[config.mk]
export PLATFORM = asap7
export DESIGN_NAME = addsub_arbiter
export DESIGN_NICKNAME = d
export VERILOG_FILES = /design/src/rtl/addsub_arbiter.sv
export SDC_FILE = /design/constraint.sdc
export NUM_CORES = 1
export LEC_CHECK = 0
export ABC_AREA = 0
export BUFFER_PORTS_ARGS = -buffer_cell BUFx2_ASAP7_75t_R
export CAP_MARGIN = 20
export CORE_AREA = 0.5 0.5 8.3 9.3
export CORNER = TC
export CTS_CLUSTER_DIAMETER = 10
export DETAILED_ROUTE_END_ITERATION = 12
export DIE_AREA = 0 0 8.8 9.8
export GPL_TIMING_DRIVEN = 0
export PLACE_DENSITY = 0.85
export SLEW_MARGIN = 20
export SYNTH_ARGS = -nofsm -noshare
export SYNTH_HDL_FRONTEND = slang
export SYNTH_SLANG_ARGS = --single-unit
export TNS_END_PERCENT = 30
[constraint.sdc]
# times in ps, capacitances in fF
create_clock -name clk -period 440 [get_ports clk]
set_input_delay 44 -clock clk [delete_from_list [all_inputs] [get_ports clk]]
set_output_delay 44 -clock clk [all_outputs]
set_load 3 [all_outputs]
[src/rtl/addsub_arbiter.sv]
// Two-requester round-robin front end for one shared 8-bit adder/subtractor.
// Requests are accepted only in IDLE; each result is held until the consumer takes it.

module eight_bit_adder_subtractor (
  input  logic [7:0] x,
  input  logic [7:0] y,
  input  logic       op,
  output logic [7:0] sum,
  output logic       carry_out,
  output logic       overflow
);
  logic [7:0] y_eff;
  logic       carry_7;

  // Subtract is x + ~y + 1; the carry into bit 7 is kept for the overflow term.
  assign y_eff = op ? ~y : y;
  assign {carry_7, sum[6:0]}   = {1'b0, x[6:0]} + {1'b0, y_eff[6:0]} + {7'b0, op};
  assign {carry_out, sum[7]}   = {1'b0, x[7]} + {1'b0, y_eff[7]} + {1'b0, carry_7};
  assign overflow              = carry_7 ^ carry_out;
endmodule

module addsub_arbiter (
  input  logic       clk,
  input  logic       rstn,
  input  logic       req0_valid,
  output logic       req0_ready,
  input  logic [7:0] req0_x,
  input  logic [7:0] req0_y,
  input  logic       req0_op,
  input  logic       req1_valid,
  output logic       req1_ready,
  input  logic [7:0] req1_x,
  input  logic [7:0] req1_y,
  input  logic       req1_op,
  output logic       resp_valid,
  input  logic       resp_ready,
  output logic       resp_id,
  output logic [7:0] resp_sum,
  output logic       resp_carry,
  output logic       resp_overflow
);
  typedef enum logic [1:0] {IDLE, EXEC, RESP} state_t;

  state_t     state, state_next;
  logic       last_grant;
  logic       grant0, grant1;
  logic [7:0] opr_x, opr_y;
  logic       opr_op, opr_id;
  logic [7:0] alu_sum;
  logic       alu_carry, alu_overflow;
  logic       accept0, accept1;

  eight_bit_adder_subtractor u_alu (
    .x         (opr_x),
    .y         (opr_y),
    .op        (opr_op),
    .sum       (alu_sum),
    .carry_out (alu_carry),
    .overflow  (alu_overflow)
  );

  // NOTE: every output of this block gets a default first, so no path can infer a latch.
  always_comb begin
    grant0     = 1'b0;
    grant1     = 1'b0;
    req0_ready = 1'b0;
    req1_ready = 1'b0;
    state_next = state;
    if (req0_valid && req1_valid) begin
      grant0 = last_grant;
      grant1 = !last_grant;
    end else begin
      grant0 = req0_valid;
      grant1 = req1_valid;
    end
    // Readies are forced low while reset is held, even though state reads IDLE.
    req0_ready = rstn && (state == IDLE) && grant0;
    req1_ready = rstn && (state == IDLE) && grant1;
    case (state)
      IDLE:    if (grant0 || grant1) state_next = EXEC;
      EXEC:    state_next = RESP;
      RESP:    if (resp_ready) state_next = IDLE;
      default: state_next = IDLE;
    endcase
  end

  assign accept0 = req0_valid && req0_ready;
  assign accept1 = req1_valid && req1_ready;

  // NOTE: sequential state uses non-blocking assignments so every register samples pre-edge values.
  always_ff @(posedge clk or negedge rstn) begin
    if (!rstn) state <= IDLE;
    else       state <= state_next;
  end

  // NOTE: all datapath registers have an async reset, so an in-flight result vanishes on reset.
  always_ff @(posedge clk or negedge rstn) begin
    if (!rstn) begin
      last_grant    <= 1'b1;
      opr_x         <= 8'h00;
      opr_y         <= 8'h00;
      opr_op        <= 1'b0;
      opr_id        <= 1'b0;
      resp_valid    <= 1'b0;
      resp_id       <= 1'b0;
      resp_sum      <= 8'h00;
      resp_carry    <= 1'b0;
      resp_overflow <= 1'b0;
    end else begin
      case (state)
        IDLE: begin
          if (accept0) begin
            opr_x      <= req0_x;
            opr_y      <= req0_y;
            opr_op     <= req0_op;
            opr_id     <= 1'b0;
            last_grant <= 1'b0;
          end else if (accept1) begin
            opr_x      <= req1_x;
            opr_y      <= req1_y;
            opr_op     <= req1_op;
            opr_id     <= 1'b1;
            last_grant <= 1'b1;
          end
        end
        EXEC: begin
          resp_valid    <= 1'b1;
          resp_id       <= opr_id;
          resp_sum      <= alu_sum;
          resp_carry    <= alu_carry;
          resp_overflow <= alu_overflow;
        end
        RESP: if (resp_ready) resp_valid <= 1'b0;
        default: ;
      endcase
    end
  end
endmodule

[asap7_excerpts/config.mk]
# From asap7/config.mk (excerpt)
# The design's config.mk overrides what is set with ?=.
export DONT_USE_CELLS          = *x1p*_ASAP7* *xp*_ASAP7*
export DONT_USE_CELLS          += SDF* ICG*
export IO_PLACER_H             ?= M4
export IO_PLACER_V             ?= M5
export MIN_ROUTING_LAYER       ?= M2
export MIN_CLK_ROUTING_LAYER   ?= M4
export MAX_ROUTING_LAYER       ?= M7
[asap7_excerpts/tech.lef]
# From asap7/lef/asap7_tech_1x_201209.lef (excerpt)
LAYER M1
  TYPE ROUTING ;
  DIRECTION VERTICAL ;
  PITCH 0.036 ;
  WIDTH 0.018 ;
END M1
LAYER M2
  TYPE ROUTING ;
  DIRECTION HORIZONTAL ;
  WIDTH 0.018 ;
  PITCH 0.045 0.036 ;
END M2
LAYER M3
  TYPE ROUTING ;
  DIRECTION VERTICAL ;
  PITCH 0.036 ;
  WIDTH 0.018 ;
END M3
LAYER M4
  TYPE ROUTING ;
  DIRECTION HORIZONTAL ;
  PITCH 0.048 ;
  WIDTH 0.024 ;
END M4
LAYER M5
  TYPE ROUTING ;
  DIRECTION VERTICAL ;
  PITCH 0.048 ;
  WIDTH 0.024 ;
END M5
LAYER M6
  TYPE ROUTING ;
  DIRECTION HORIZONTAL ;
  PITCH 0.064 ;
  WIDTH 0.032 ;
END M6
LAYER M7
  TYPE ROUTING ;
  DIRECTION VERTICAL ;
  PITCH 0.064 ;
  WIDTH 0.032 ;
  TYPE ROUTING ;
  DIRECTION VERTICAL ;
END M7
# From asap7/lef/asap7sc7p5t_28_R_1x_220121a.lef (excerpt)
SITE asap7sc7p5t
  CLASS CORE ;
  SIZE 0.054 BY 0.270 ;
END asap7sc7p5t
[asap7_excerpts/setRC.tcl]
# From asap7/setRC.tcl (excerpt)
# Resistance in kohm and capacitance in fF, per um of wire. Final timing uses extracted values instead.
set_layer_rc -layer M2 -resistance 4.62311E-02 -capacitance 1.84542E-01
set_layer_rc -layer M3 -resistance 3.63251E-02 -capacitance 1.53955E-01
set_layer_rc -layer M4 -resistance 2.03083E-02 -capacitance 1.89434E-01
set_layer_rc -layer M5 -resistance 1.93005E-02 -capacitance 1.71593E-01
set_layer_rc -layer M6 -resistance 1.18619E-02 -capacitance 1.76146E-01
set_layer_rc -layer M7 -resistance 1.25311E-02 -capacitance 1.47030E-01
set_wire_rc -signal -resistance 3.23151E-02 -capacitance 1.73323E-01
set_wire_rc -clock -resistance 5.13971E-02 -capacitance 1.44549E-01
[asap7_excerpts/cells.lib]
/* An excerpt, not the whole library; the values are those that the flow read. It holds, for a
   selection of cell families, the type with the most instances after synthesis. Some cells of the
   worst setup path after layout are included. Delay tables are given for some arcs of that path.
   Where several tables fit an arc's edges, the slowest sets its delay; tables that set no delay on
   this path are left out. Further tables are examples, with their first few index points only. All
   files have the units and conditions of the first. Other cells, attributes and tables are omitted.
   */
/* asap7/lib/NLDM/asap7sc7p5t_INVBUF_RVT_TT_nldm_220122.lib.gz */
library (asap7sc7p5t_INVBUF_RVT_TT_nldm_211120) {
  delay_model : table_lookup;
  capacitive_load_unit (1,ff);
  leakage_power_unit : "1pW";
  time_unit : "1ps";
  voltage_unit : "1V";
  nom_temperature : 25;
  nom_voltage : 0.7;
  operating_conditions (PVT_0P7V_25C) {
    process : 1;
    temperature : 25;
    voltage : 0.7;
  }
  cell (INVx1_ASAP7_75t_R) {
    area : 0.04374;
    leakage_power () {
      value : 51.1588;
    }
    pin (Y) {
      direction : output;
      function : "!A";
    }
    pin (A) {
      direction : input;
      capacitance : 0.619928;
      rise_capacitance : 0.619928;
      fall_capacitance : 0.619647;
    }
  }
}
/* asap7/lib/NLDM/asap7sc7p5t_OA_RVT_TT_nldm_211120.lib.gz */
library (asap7sc7p5t_OA_RVT_TT_nldm_211120) {
  lu_table_template (delay_template_7x7_x1) {
    variable_1 : input_net_transition;
    variable_2 : total_output_net_capacitance;
  }
  cell (OA211x2_ASAP7_75t_R) {
    area : 0.11664;
    pin (Y) {
      direction : output;
      function : "(A1 * B * C) + (A2 * B * C)";
      timing () {
        related_pin : "B";
        timing_sense : positive_unate;
        timing_type : combinational;
        when : "(A1 * A2 * C)";
        cell_fall (delay_template_7x7_x1) {
          index_1 ("5, 10, 20, 40, 80, 160, 320");
          index_2 ("1.44, 2.88, 5.76, 11.52, 23.04, 46.08, 92.16");
          values ( \
            "35.09, 39.0991, 45.5272, 56.2338, 75.6081, 113.393, 188.486", \
            "36.8354, 40.8781, 47.2683, 57.9714, 77.4708, 115.231, 190.341", \
            "40.1358, 44.159, 50.5925, 61.3056, 80.8182, 118.601, 193.693", \
            "47.7278, 51.6978, 58.1822, 68.9126, 88.4301, 126.244, 201.343", \
            "61.6576, 65.7377, 72.195, 82.9658, 102.491, 140.269, 215.308", \
            "82.877, 87.5061, 94.5731, 105.796, 125.486, 163.275, 238.28", \
            "113.474, 118.779, 126.622, 138.773, 158.961, 196.839, 271.905" \
          );
        }
      }
    }
    pin (A1) {
      direction : input;
      capacitance : 0.488092;
      rise_capacitance : 0.483123;
      fall_capacitance : 0.488092;
    }
    pin (A2) {
      direction : input;
      capacitance : 0.516908;
      rise_capacitance : 0.516651;
      fall_capacitance : 0.516908;
    }
    pin (B) {
      direction : input;
      capacitance : 0.393812;
      rise_capacitance : 0.393812;
      fall_capacitance : 0.387549;
    }
    pin (C) {
      direction : input;
      capacitance : 0.404454;
      rise_capacitance : 0.404454;
      fall_capacitance : 0.395856;
    }
  }
}
/* asap7/lib/NLDM/asap7sc7p5t_SEQ_RVT_TT_nldm_220123.lib */
library (asap7sc7p5t_SEQ_RVT_TT_nldm_220123) {
  lu_table_template (delay_template_7x7) {
    variable_1 : input_net_transition;
    variable_2 : total_output_net_capacitance;
  }
  power_lut_template (passive_power_template_7x1) {
    variable_1 : input_transition_time;
  }
  cell (DFFASRHQNx1_ASAP7_75t_R) {
    area : 0.37908;
    leakage_power () {
      value : 288.555;
    }
    pin (QN) {
      direction : output;
      function : "IQN";
      timing () {
        related_pin : "CLK";
        timing_sense : non_unate;
        timing_type : rising_edge;
        cell_fall (delay_template_7x7) {
          index_1 ("5, 10, 20, 40, 80, 160, 320");
          index_2 ("0.72, 1.44, 2.88, 5.76, 11.52, 23.04, 46.08");
          values ( \
            "52.3163, 58.133, 67.2161, 80.6453, 102.26, 141.037, 216.121", \
            "54.0278, 59.8579, 68.9454, 82.3745, 103.994, 142.767, 217.848", \
            "57.3852, 63.2169, 72.3062, 85.7377, 107.359, 146.133, 221.215", \
            "63.0432, 68.8819, 77.9739, 91.4094, 113.046, 151.79, 226.828", \
            "71.2421, 77.1001, 86.1947, 99.6339, 121.274, 160.028, 235.072", \
            "82.509, 88.3227, 97.4044, 110.844, 132.466, 171.227, 246.26", \
            "97.6352, 103.419, 112.47, 125.896, 147.549, 186.348, 261.403" \
          );
        }
      }
    }
    pin (CLK) {
      direction : input;
      capacitance : 0.462899;
      rise_capacitance : 0.462899;
      fall_capacitance : 0.461096;
      internal_power () {
        when : "(!D * !RESETN * !SETN * !QN)";
        rise_power (passive_power_template_7x1) {
          index_1 ("5, 10");
          values ( \
            "0.267014, 0.264108" \
          );
        }
      }
    }
    pin (D) {
      direction : input;
      capacitance : 0.561679;
      rise_capacitance : 0.561679;
      fall_capacitance : 0.558755;
    }
    pin (RESETN) {
      direction : input;
      capacitance : 0.73979;
      rise_capacitance : 0.73979;
      fall_capacitance : 0.737324;
    }
    pin (SETN) {
      direction : input;
      capacitance : 1.07945;
      rise_capacitance : 1.07724;
      fall_capacitance : 1.07945;
    }
    ff (IQN,IQNN) {
      clear : "!SETN";
      clocked_on : "CLK";
      next_state : "!D";
      preset : "!RESETN";
    }
  }
}
/* asap7/lib/NLDM/asap7sc7p5t_SIMPLE_RVT_TT_nldm_211120.lib.gz */
library (asap7sc7p5t_SIMPLE_RVT_TT_nldm_211120) {
  lu_table_template (delay_template_7x7_x1) {
    variable_1 : input_net_transition;
    variable_2 : total_output_net_capacitance;
  }
  cell (NAND2x1_ASAP7_75t_R) {
    area : 0.08748;
    leakage_power () {
      value : 91.2355;
    }
    pin (Y) {
      direction : output;
      function : "(!A) + (!B)";
    }
    pin (A) {
      direction : input;
      capacitance : 0.990183;
      rise_capacitance : 0.990183;
      fall_capacitance : 0.953971;
    }
    pin (B) {
      direction : input;
      capacitance : 0.990331;
      rise_capacitance : 0.988843;
      fall_capacitance : 0.990331;
    }
  }
  cell (XNOR2x1_ASAP7_75t_R) {
    area : 0.17496;
    pin (Y) {
      direction : output;
      function : "(A * B) + (!A * !B)";
      timing () {
        related_pin : "A";
        timing_sense : positive_unate;
        timing_type : combinational;
        when : "B";
        cell_fall (delay_template_7x7_x1) {
          index_1 ("5, 10, 20, 40, 80, 160, 320");
          index_2 ("0.72, 1.44, 2.88, 5.76, 11.52, 23.04, 46.08");
          values ( \
            "17.6996, 19.9394, 24.0637, 32.0966, 48.2442, 80.7502, 145.909", \
            "19.3918, 21.6212, 25.8281, 33.9543, 50.0417, 82.5506, 147.715", \
            "22.6639, 24.9484, 29.152, 37.3107, 53.5036, 86.0182, 151.183", \
            "27.9816, 30.2574, 34.5572, 42.8573, 59.1928, 91.6525, 156.847", \
            "35.312, 37.8061, 42.2731, 50.5731, 66.8038, 99.382, 164.512", \
            "45.2438, 47.9869, 52.6594, 61.1154, 77.5503, 110.139, 175.076", \
            "58.4098, 61.5383, 66.6368, 75.4158, 91.9182, 124.48, 189.388" \
          );
        }
      }
    }
    pin (A) {
      direction : input;
      capacitance : 1.51956;
      rise_capacitance : 1.48636;
      fall_capacitance : 1.51956;
    }
    pin (B) {
      direction : input;
      capacitance : 1.51635;
      rise_capacitance : 1.50544;
      fall_capacitance : 1.51635;
    }
  }
}
After elaboration in Yosys (flattened, before gate mapping) --
Cells that the tools add are included.
Storage, ports and cells: register bits 33, latch bits 0, RAM bits 0, bits in read-only memories 0, memories kept 0
Operators by class: add/sub/neg operators 4, multipliers 0, divide/modulo/power cells 0, order comparisons 0, equal/unequal tests 4, shift-type cells 0, multiplexer cells 16, bitwise operators 2, reduce and logical (&&, ||, !) cells 14
Operators with widths (count):
- $mux W8 | 5
- $add A7 B7 Y8 | 1
- $add A8 B1 Y8 | 1
- $not A8 Y8 | 1
- $mux W1 | 7
- $logic_and A1 B1 Y1 | 6
- $pmux W2 S3 | 1
- $reduce_and A2 Y1 | 3
- $mux W2 | 2
- $reduce_bool A2 Y1 | 2
- $add A1 B1 Y2 | 1
- $add A2 B1 Y2 | 1
- $eq A2 B1 Y1 const B | 1
- $eq A2 B2 Y1 const B | 1
- $logic_not A2 Y1 | 1
- $ne A2 B1 Y1 const B | 1
- $ne A2 B2 Y1 const B | 1
- $pmux W1 S2 | 1
- $logic_not A1 Y1 | 1
- $logic_or A1 B1 Y1 | 1
- $xor A1 B1 Y1 | 1

Logic depth before layout (Yosys ltp) --
word-level depth 6, gate-level depth with buffers 13

By module --
Synthesis repeated with hierarchy kept, for this count alone.
Unflattened totals: cell total of the unflattened synthesis 304, area, all modules 40.460 um^2
By module, submodules not included:
- addsub_arbiter | times used 1, cells each 207, area each 29.962 um^2, sequential area each 12.510 um^2
- eight_bit_adder_subtractor | times used 1, cells each 97, area each 10.498 um^2, sequential area each 0.000 um^2

Worst setup path before layout --
OpenSTA, ideal clock, no wires.
kind reg2reg, from register opr_x[3], to register resp_overflow, library setup time 8.5 ps, arrival 382.2 ps, data required time 431.5 ps, path slack 49.2 ps, cell stages (with the launch flop) 12, path buffers 0, period minus slack after synthesis 390.8 ps, cell sequence DFFASRHQNx1 -> XNOR2x1 -> NAND3x1 -> AO22x1 -> AO31x2 -> NAND2x1 -> AO21x1 -> FAx1 -> AND3x1 -> AND4x1 -> NAND2x1 -> OA211x2
On the way: longest elaborated chain between the ends 4
RTL lines:
- from (decl) | line 47 | logic [7:0] opr_x, opr_y;
- from (signal assigned) | line 113 | opr_x <= req0_x;
- from (signal assigned) | line 119 | opr_x <= req1_x;
- $add A7 B7 Y8 (*) | line 17 | assign {carry_7, sum[6:0]} = {1'b0, x[6:0]} + {1'b0, y_eff[6:0]} + {7'b0, op};
- $add A8 B1 Y8 (*) | line 17
- $add A2 B1 Y2 | line 18 | assign {carry_out, sum[7]} = {1'b0, x[7]} + {1'b0, y_eff[7]} + {1'b0, carry_7};
- $xor A1 B1 Y1 (*) | line 19 | assign overflow = carry_7 ^ carry_out;
- to (signal assigned) | line 131 | resp_overflow <= alu_overflow;
- to (decl) | line 40 | output logic resp_overflow
Every way passes the cells marked *; elsewhere a longest branch is shown, timed or not. A chain may end at the register's enable or synchronous reset.

Worst setup path in the final report --
Ends and elaborated chain as after synthesis.

Cells and area after synthesis, for the excerpt's cell types --
Cells by type:
- INVx1 | count 41, area of all instances 1.793 um^2
- DFFASRHQNx1 | count 33, area of all instances 12.510 um^2
- NAND2x1 | count 30, area of all instances 2.624 um^2
- OA211x2 | count 22, area of all instances 2.566 um^2
- XNOR2x1 | count 3, area of all instances 0.525 um^2
- other types (34) | count 140, area of all instances 16.723 um^2
- total | count 269, area of all instances 36.742 um^2

Cell delays on the worst setup path of the routed design --
Loads are pin plus wire capacitance. Wire resistance can move a delay away from a plain table lookup.
Start of the path: kind reg2reg, clock arrival at the launching flip-flop 48.8 ps
Arcs:
- DFFASRHQNx1 | timing arc CLK -> QN, edges rise -> fall, input wire delay 0.0 ps, input slew 28.1 ps, output load 5.66 fF, cell delay 87.1 ps, arrival at the output 135.9 ps
- XNOR2x1 | timing arc A -> Y, edges fall -> fall, input wire delay 0.9 ps, input slew 57.7 ps, output load 2.89 fF, cell delay 37.9 ps, arrival at the output 174.7 ps
- NAND3x1 | timing arc B -> Y, edges fall -> rise, input wire delay 0.2 ps, input slew 30.3 ps, output load 0.49 fF, cell delay 19.6 ps, arrival at the output 194.5 ps
- AO22x1 | timing arc A2 -> Y, edges rise -> rise, input wire delay 0.0 ps, input slew 19.8 ps, output load 1.01 fF, cell delay 27.6 ps, arrival at the output 222.1 ps
- AO31x2 | timing arc B -> Y, edges rise -> rise, input wire delay 0.1 ps, input slew 16.0 ps, output load 3.68 fF, cell delay 32.3 ps, arrival at the output 254.5 ps
- NAND2x1 | timing arc B -> Y, edges rise -> fall, input wire delay 0.3 ps, input slew 23.2 ps, output load 1.63 fF, cell delay 14.3 ps, arrival at the output 269.1 ps
- AO21x1 | timing arc A1 -> Y, edges fall -> fall, input wire delay 0.1 ps, input slew 16.9 ps, output load 2.04 fF, cell delay 28.6 ps, arrival at the output 297.8 ps
- FAx1 | timing arc B -> CON, edges fall -> rise, input wire delay 0.1 ps, input slew 18.9 ps, output load 3.23 fF, cell delay 44.7 ps, arrival at the output 342.7 ps
- AND3x1 | timing arc C -> Y, edges rise -> rise, input wire delay 0.3 ps, input slew 74.6 ps, output load 2.00 fF, cell delay 39.2 ps, arrival at the output 382.2 ps
- AND4x1 | timing arc D -> Y, edges rise -> rise, input wire delay 0.3 ps, input slew 25.1 ps, output load 1.16 fF, cell delay 35.2 ps, arrival at the output 417.6 ps
- NAND2x1 | timing arc B -> Y, edges rise -> fall, input wire delay 0.1 ps, input slew 18.4 ps, output load 0.50 fF, cell delay 9.0 ps, arrival at the output 426.7 ps
- OA211x2 | timing arc B -> Y, edges fall -> fall, input wire delay 0.1 ps, input slew 9.7 ps, output load 0.59 fF, cell delay 34.4 ps, arrival at the output 461.1 ps
End of the path: arrival 461.2 ps, data required time 487.8 ps, path slack 26.6 ps

==> summary.md <==
| Metric | Value |
|---|---|
| Worst Setup End Kind | `register` |
| Max clock buf depth | `2` |
| # DRC | `0` |
| Final net count | `~400` |
| Starting DRT DRC Count | `35` |
| IO buf count | `52` |
| DP Worst Slack | `28.2 ps` |
| R2r setup slk | `~27 ps` |
| Worst hold endpoint | `state[1]` |
| Most common cell after layout, fill and taps aside | `BUFx2` |
| Total wire length | `about 580 um` |
| Fillcell total | `375` |
| Crit path required time | `488 ps` |
| RR Startpoint | `opr_x[3]` |
| Gr ovfl total | `0` |
| Drt pass-1 iters | `4` |
| Clk pin slew, worst setup/hold paths | `around 32 ps` |
| Gate power share | `0.692` |
| Number of placed cells counting well taps | `roughly 420` |
| Htree depth | `2` |
| Register area | `between 10 and 15 um^2` |
| Yosys cell types | `39` |
| Primary FF master, synth | `DFFASRHQNx1` |
| DR vias/cell | `between 5 and 6` |
| Hpwl dp | `485 um` |
| Worst vdd ir | `4.04 mV` |
| Vias in the first global route | `2437` |
| PwrDens | `between 15000 and 20000 nW/um^2` |
| Crit-path max cell delay | `87 ps` |
| Layout area overhead | `21.7%` |
| Initial Utilization | `0.551` |
| Post-synthesis cell count | `269` |
| Crit path buffers/inverters | `0` |
| Setup_tns | `0 ps` |
| Mapped Avg Cell Area | `0.137 um^2` |
| RSZ-0062 raised after global routing | `no` |
| Vert. Die Dim | `9.80 um` |
| Psw | `333 uW` |
| CP max FO | `6` |
| Std-Cell Rows | `32` |
| Reg-to-reg critical path endpoint | `resp_overflow` |
| Ant diodes | `0` |
| Crit path top cell by count | `NAND2x1` |
| Slew HR | `0.546` |
| Hold_buf cts | `0` |
| First-pass GRT wire length | `between 900 and 1000 um` |
| M3 Wirelength | `318 um` |
| # clock sinks | `33` |
| Critical Path Source | `opr_x[3]` |
| Switching Share | `0.402` |
| Number of I/O pins | `53` |
| MaxCap Viol Count | `0` |
| Total Routing Usage GR | `0.0893` |
| Int Pwr | `497 uW` |
| Status | `finished, final reports clean` |
| Leakage | `32.0 nW` |
| Post_cts resized | `0` |
| Top cell family by delay on the critical path | `compound AO/OA/AOI/OAI gates` |
| Wire length on M4 | `between 30 and 40 um` |
| Highest clock rate | `between 2000 and 2500 MHz` |
| HP Class | `input pin to register` |
| Total power | `830 uW` |
| Reg2Reg Depth | `11` |
| Die area | `86.2 um^2` |
| CP max-delay cell | `DFFASRHQNx1` |
| Seq/Total Area, Yosys | `0.340` |
| CTS tree | `built` |
| Endpoints failing setup | `0` |
| Origin of the worst min-delay path | `resp_ready` |
| Hold Path Depth | `3` |
| CTS root buf | `BUFx2` |
| Share of synthesized registers carrying an async set or reset | `1.00` |
| Final hold vios | `0` |
| Max-slew violation count | `0` |
| CTS Buf Count | `5` |
| Flops & latches, synth | `33` |
| Gpl congestion | `0.504` |
| Setup Fix Bufs, Post-CTS | `0` |
| Most frequent cells in the layout | `BUFx2, INVx1, DFFASRHQNx1, TIEHIx1, NAND2x1` |
| Post-Syn Area | `36.7 um^2` |
| Antenna-violating nets left | `0` |
| Routed vias | `2487` |
| Worst skew pair latency | `a little over 50 ps` |
| Multi-input gate area | `roughly 20 um^2` |
| Max Clock Skew | `5.37 ps` |
| Chip width | `about 8.8 um` |
| Fin cells | `roughly 430` |
| Pin count of the biggest net entering global routing | `35` |
| Period utilization | `0.940` |
| WL per Instance | `1.36 um` |
| Share of post-route cells with drive strength above 1 | `0.435` |
| Critical path class | `register to register` |
| Ys Warns | `1` |
| Clk pwr share | `0.079` |
| Final worst setup slack | `roughly 27 ps` |
| Wl on M2 | `about 200 um` |
| Core Region | `66.7 um^2` |
| Worst slew pin tran | `145 ps` |
| Cell Chain, Critical Path | `XNOR2x1 -> NAND3x1 -> AO22x1 -> AO31x2 -> NAND2x1 -> AO21x1 -> FAx1 -> AND3x1 -> AND4x1 -> NAND2x1 -> OA211x2` |
| Final min period | `413 ps` |
| Worst EP arrival | `461 ps` |
| Sequential share of power | `0.229` |
| Setup crit start kind | `register` |
==> synthesized netlist by cell type, types with 2 or more instances <==
| cell type | number | area share |
|---|---|---|
| AND2x2 | 7 | 0.017 |
| XNOR2x2 | 14 | 0.061 |
| OA22x2 | 4 | 0.016 |
| AND3x1 | 5 | 0.012 |
| BUFx12f | 2 | 0.014 |
| XOR2x2 | 6 | 0.026 |
| INVx1 | 41 | 0.049 |
| DFFASRHQNx1 | 33 | 0.34 |
| AO211x2 | 2 | 0.013 |
| FAx1 | 2 | 0.011 |
| BUFx4f | 3 | 0.0095 |
| NAND3x1 | 3 | 0.013 |
| BUFx6f | 2 | 0.0079 |
| NAND2x1 | 30 | 0.071 |
| NOR2x1 | 4 | 0.0095 |
| BUFx3 | 6 | 0.014 |
| AOI21x1 | 21 | 0.067 |
| XNOR2x1 | 3 | 0.014 |
| OR3x1 | 10 | 0.024 |
| AO21x1 | 11 | 0.026 |
| BUFx2 | 7 | 0.014 |
| OR2x2 | 3 | 0.0071 |
| OA211x2 | 22 | 0.070 |
| AND4x1 | 2 | 0.0056 |
| OA21x2 | 12 | 0.033 |
==> metrics by stage <==
stage / hold slack (ps) / cell area, um^2 / utilization
2_1_floorplan: 17.3 / 38.1 / -
3_3_place_gp: 58.2 / 43.8 / 0.656
3_5_place_dp: 58.7 / 43.8 / 0.656
4_1_cts: 10.2 / 44.7 / 0.670
5_1_grt: 8.75 / 44.7 / 0.670
6_report: 11.6 / 44.7 / 0.670
==> sequential cells by signal (all words and copies together), names as in the netlist <==
signal,cells
opr_id,1
opr_x,8
opr_op,1
state,2
resp_id,1
resp_overflow,1
last_grant,1
opr_y,8
resp_carry,1
resp_sum,8
resp_valid,1
==> worst register-to-register path, stage delays in order (launching register included) <==
cell	delay [ps]
DFFASRHQNx1	87
XNOR2x1	39
NAND3x1	20
AO22x1	28
AO31x2	32
NAND2x1	15
AO21x1	29
FAx1	45
AND3x1	39
AND4x1	35
NAND2x1	9
OA211x2	34
==> logic make-up (layout without fill, tap and decap cells) <==
| group | Yosys count | in the layout | share of synthesized area |
|---|---|---|---|
| other cells | 1 | 33 | 0.00119 |
| flops | 33 | 33 | 0.340 |
| buf+inv | 62 | 122 | 0.112 |
| xor+xnor | 23 | 23 | 0.102 |
| simple gates | 66 | 66 | 0.167 |
| compound gates | 81 | 81 | 0.263 |
| fa+ha+maj | 3 | 3 | 0.0147 |
==> power by group through the flow <==
stage / clock [mW] / sequential (mW) / combinational [mW]
after floorplan: 0 / 0.190 / 0.513
after global placement: 0 / 0.193 / 0.566
after detailed placement: 0 / 0.194 / 0.576
after CTS: 0.0658 / 0.191 / 0.577
after global routing: 0.0685 / 0.193 / 0.599
final: 0.0657 / 0.190 / 0.574
==> layout make-up <==
type / instances / share of cell area
multi-input combinational: 173 / 0.449
sequential: 33 / 0.280
timing repair buffer: 52 / 0.0848
buffer: 20 / 0.0492
inverter: 42 / 0.0424
tap: 64 / 0.0417
tie: 33 / 0.0323
clock buffer: 8 / 0.0205
==> worst max-delay path by stage <==
| stage | endpoint | slack, ps | depth (start not counted) |
|---|---|---|---|
| 2_1_floorplan | resp_overflow | 49 | 11 |
| 3_3_place_gp | resp_overflow | 33 | 11 |
| 3_5_place_dp | resp_overflow | 28 | 11 |
| 4_1_cts | resp_overflow | 25 | 11 |
| 5_1_grt | resp_overflow | 14 | 11 |
| 6_report | resp_overflow | 27 | 11 |
==> layer usage <==
metal / vias up / GRT usage / share of wire
M1: 1028 / - / -
M2: 1305 / 0.177 / 0.35
M3: 122 / 0.203 / 0.55
M4: 32 / 0.0221 / 0.064
M5: 0 / 0.0295 / 0.034
M6: 0 / 0 / 0
M7: - / 0 / 0
(Power assumes the default switching activity.)
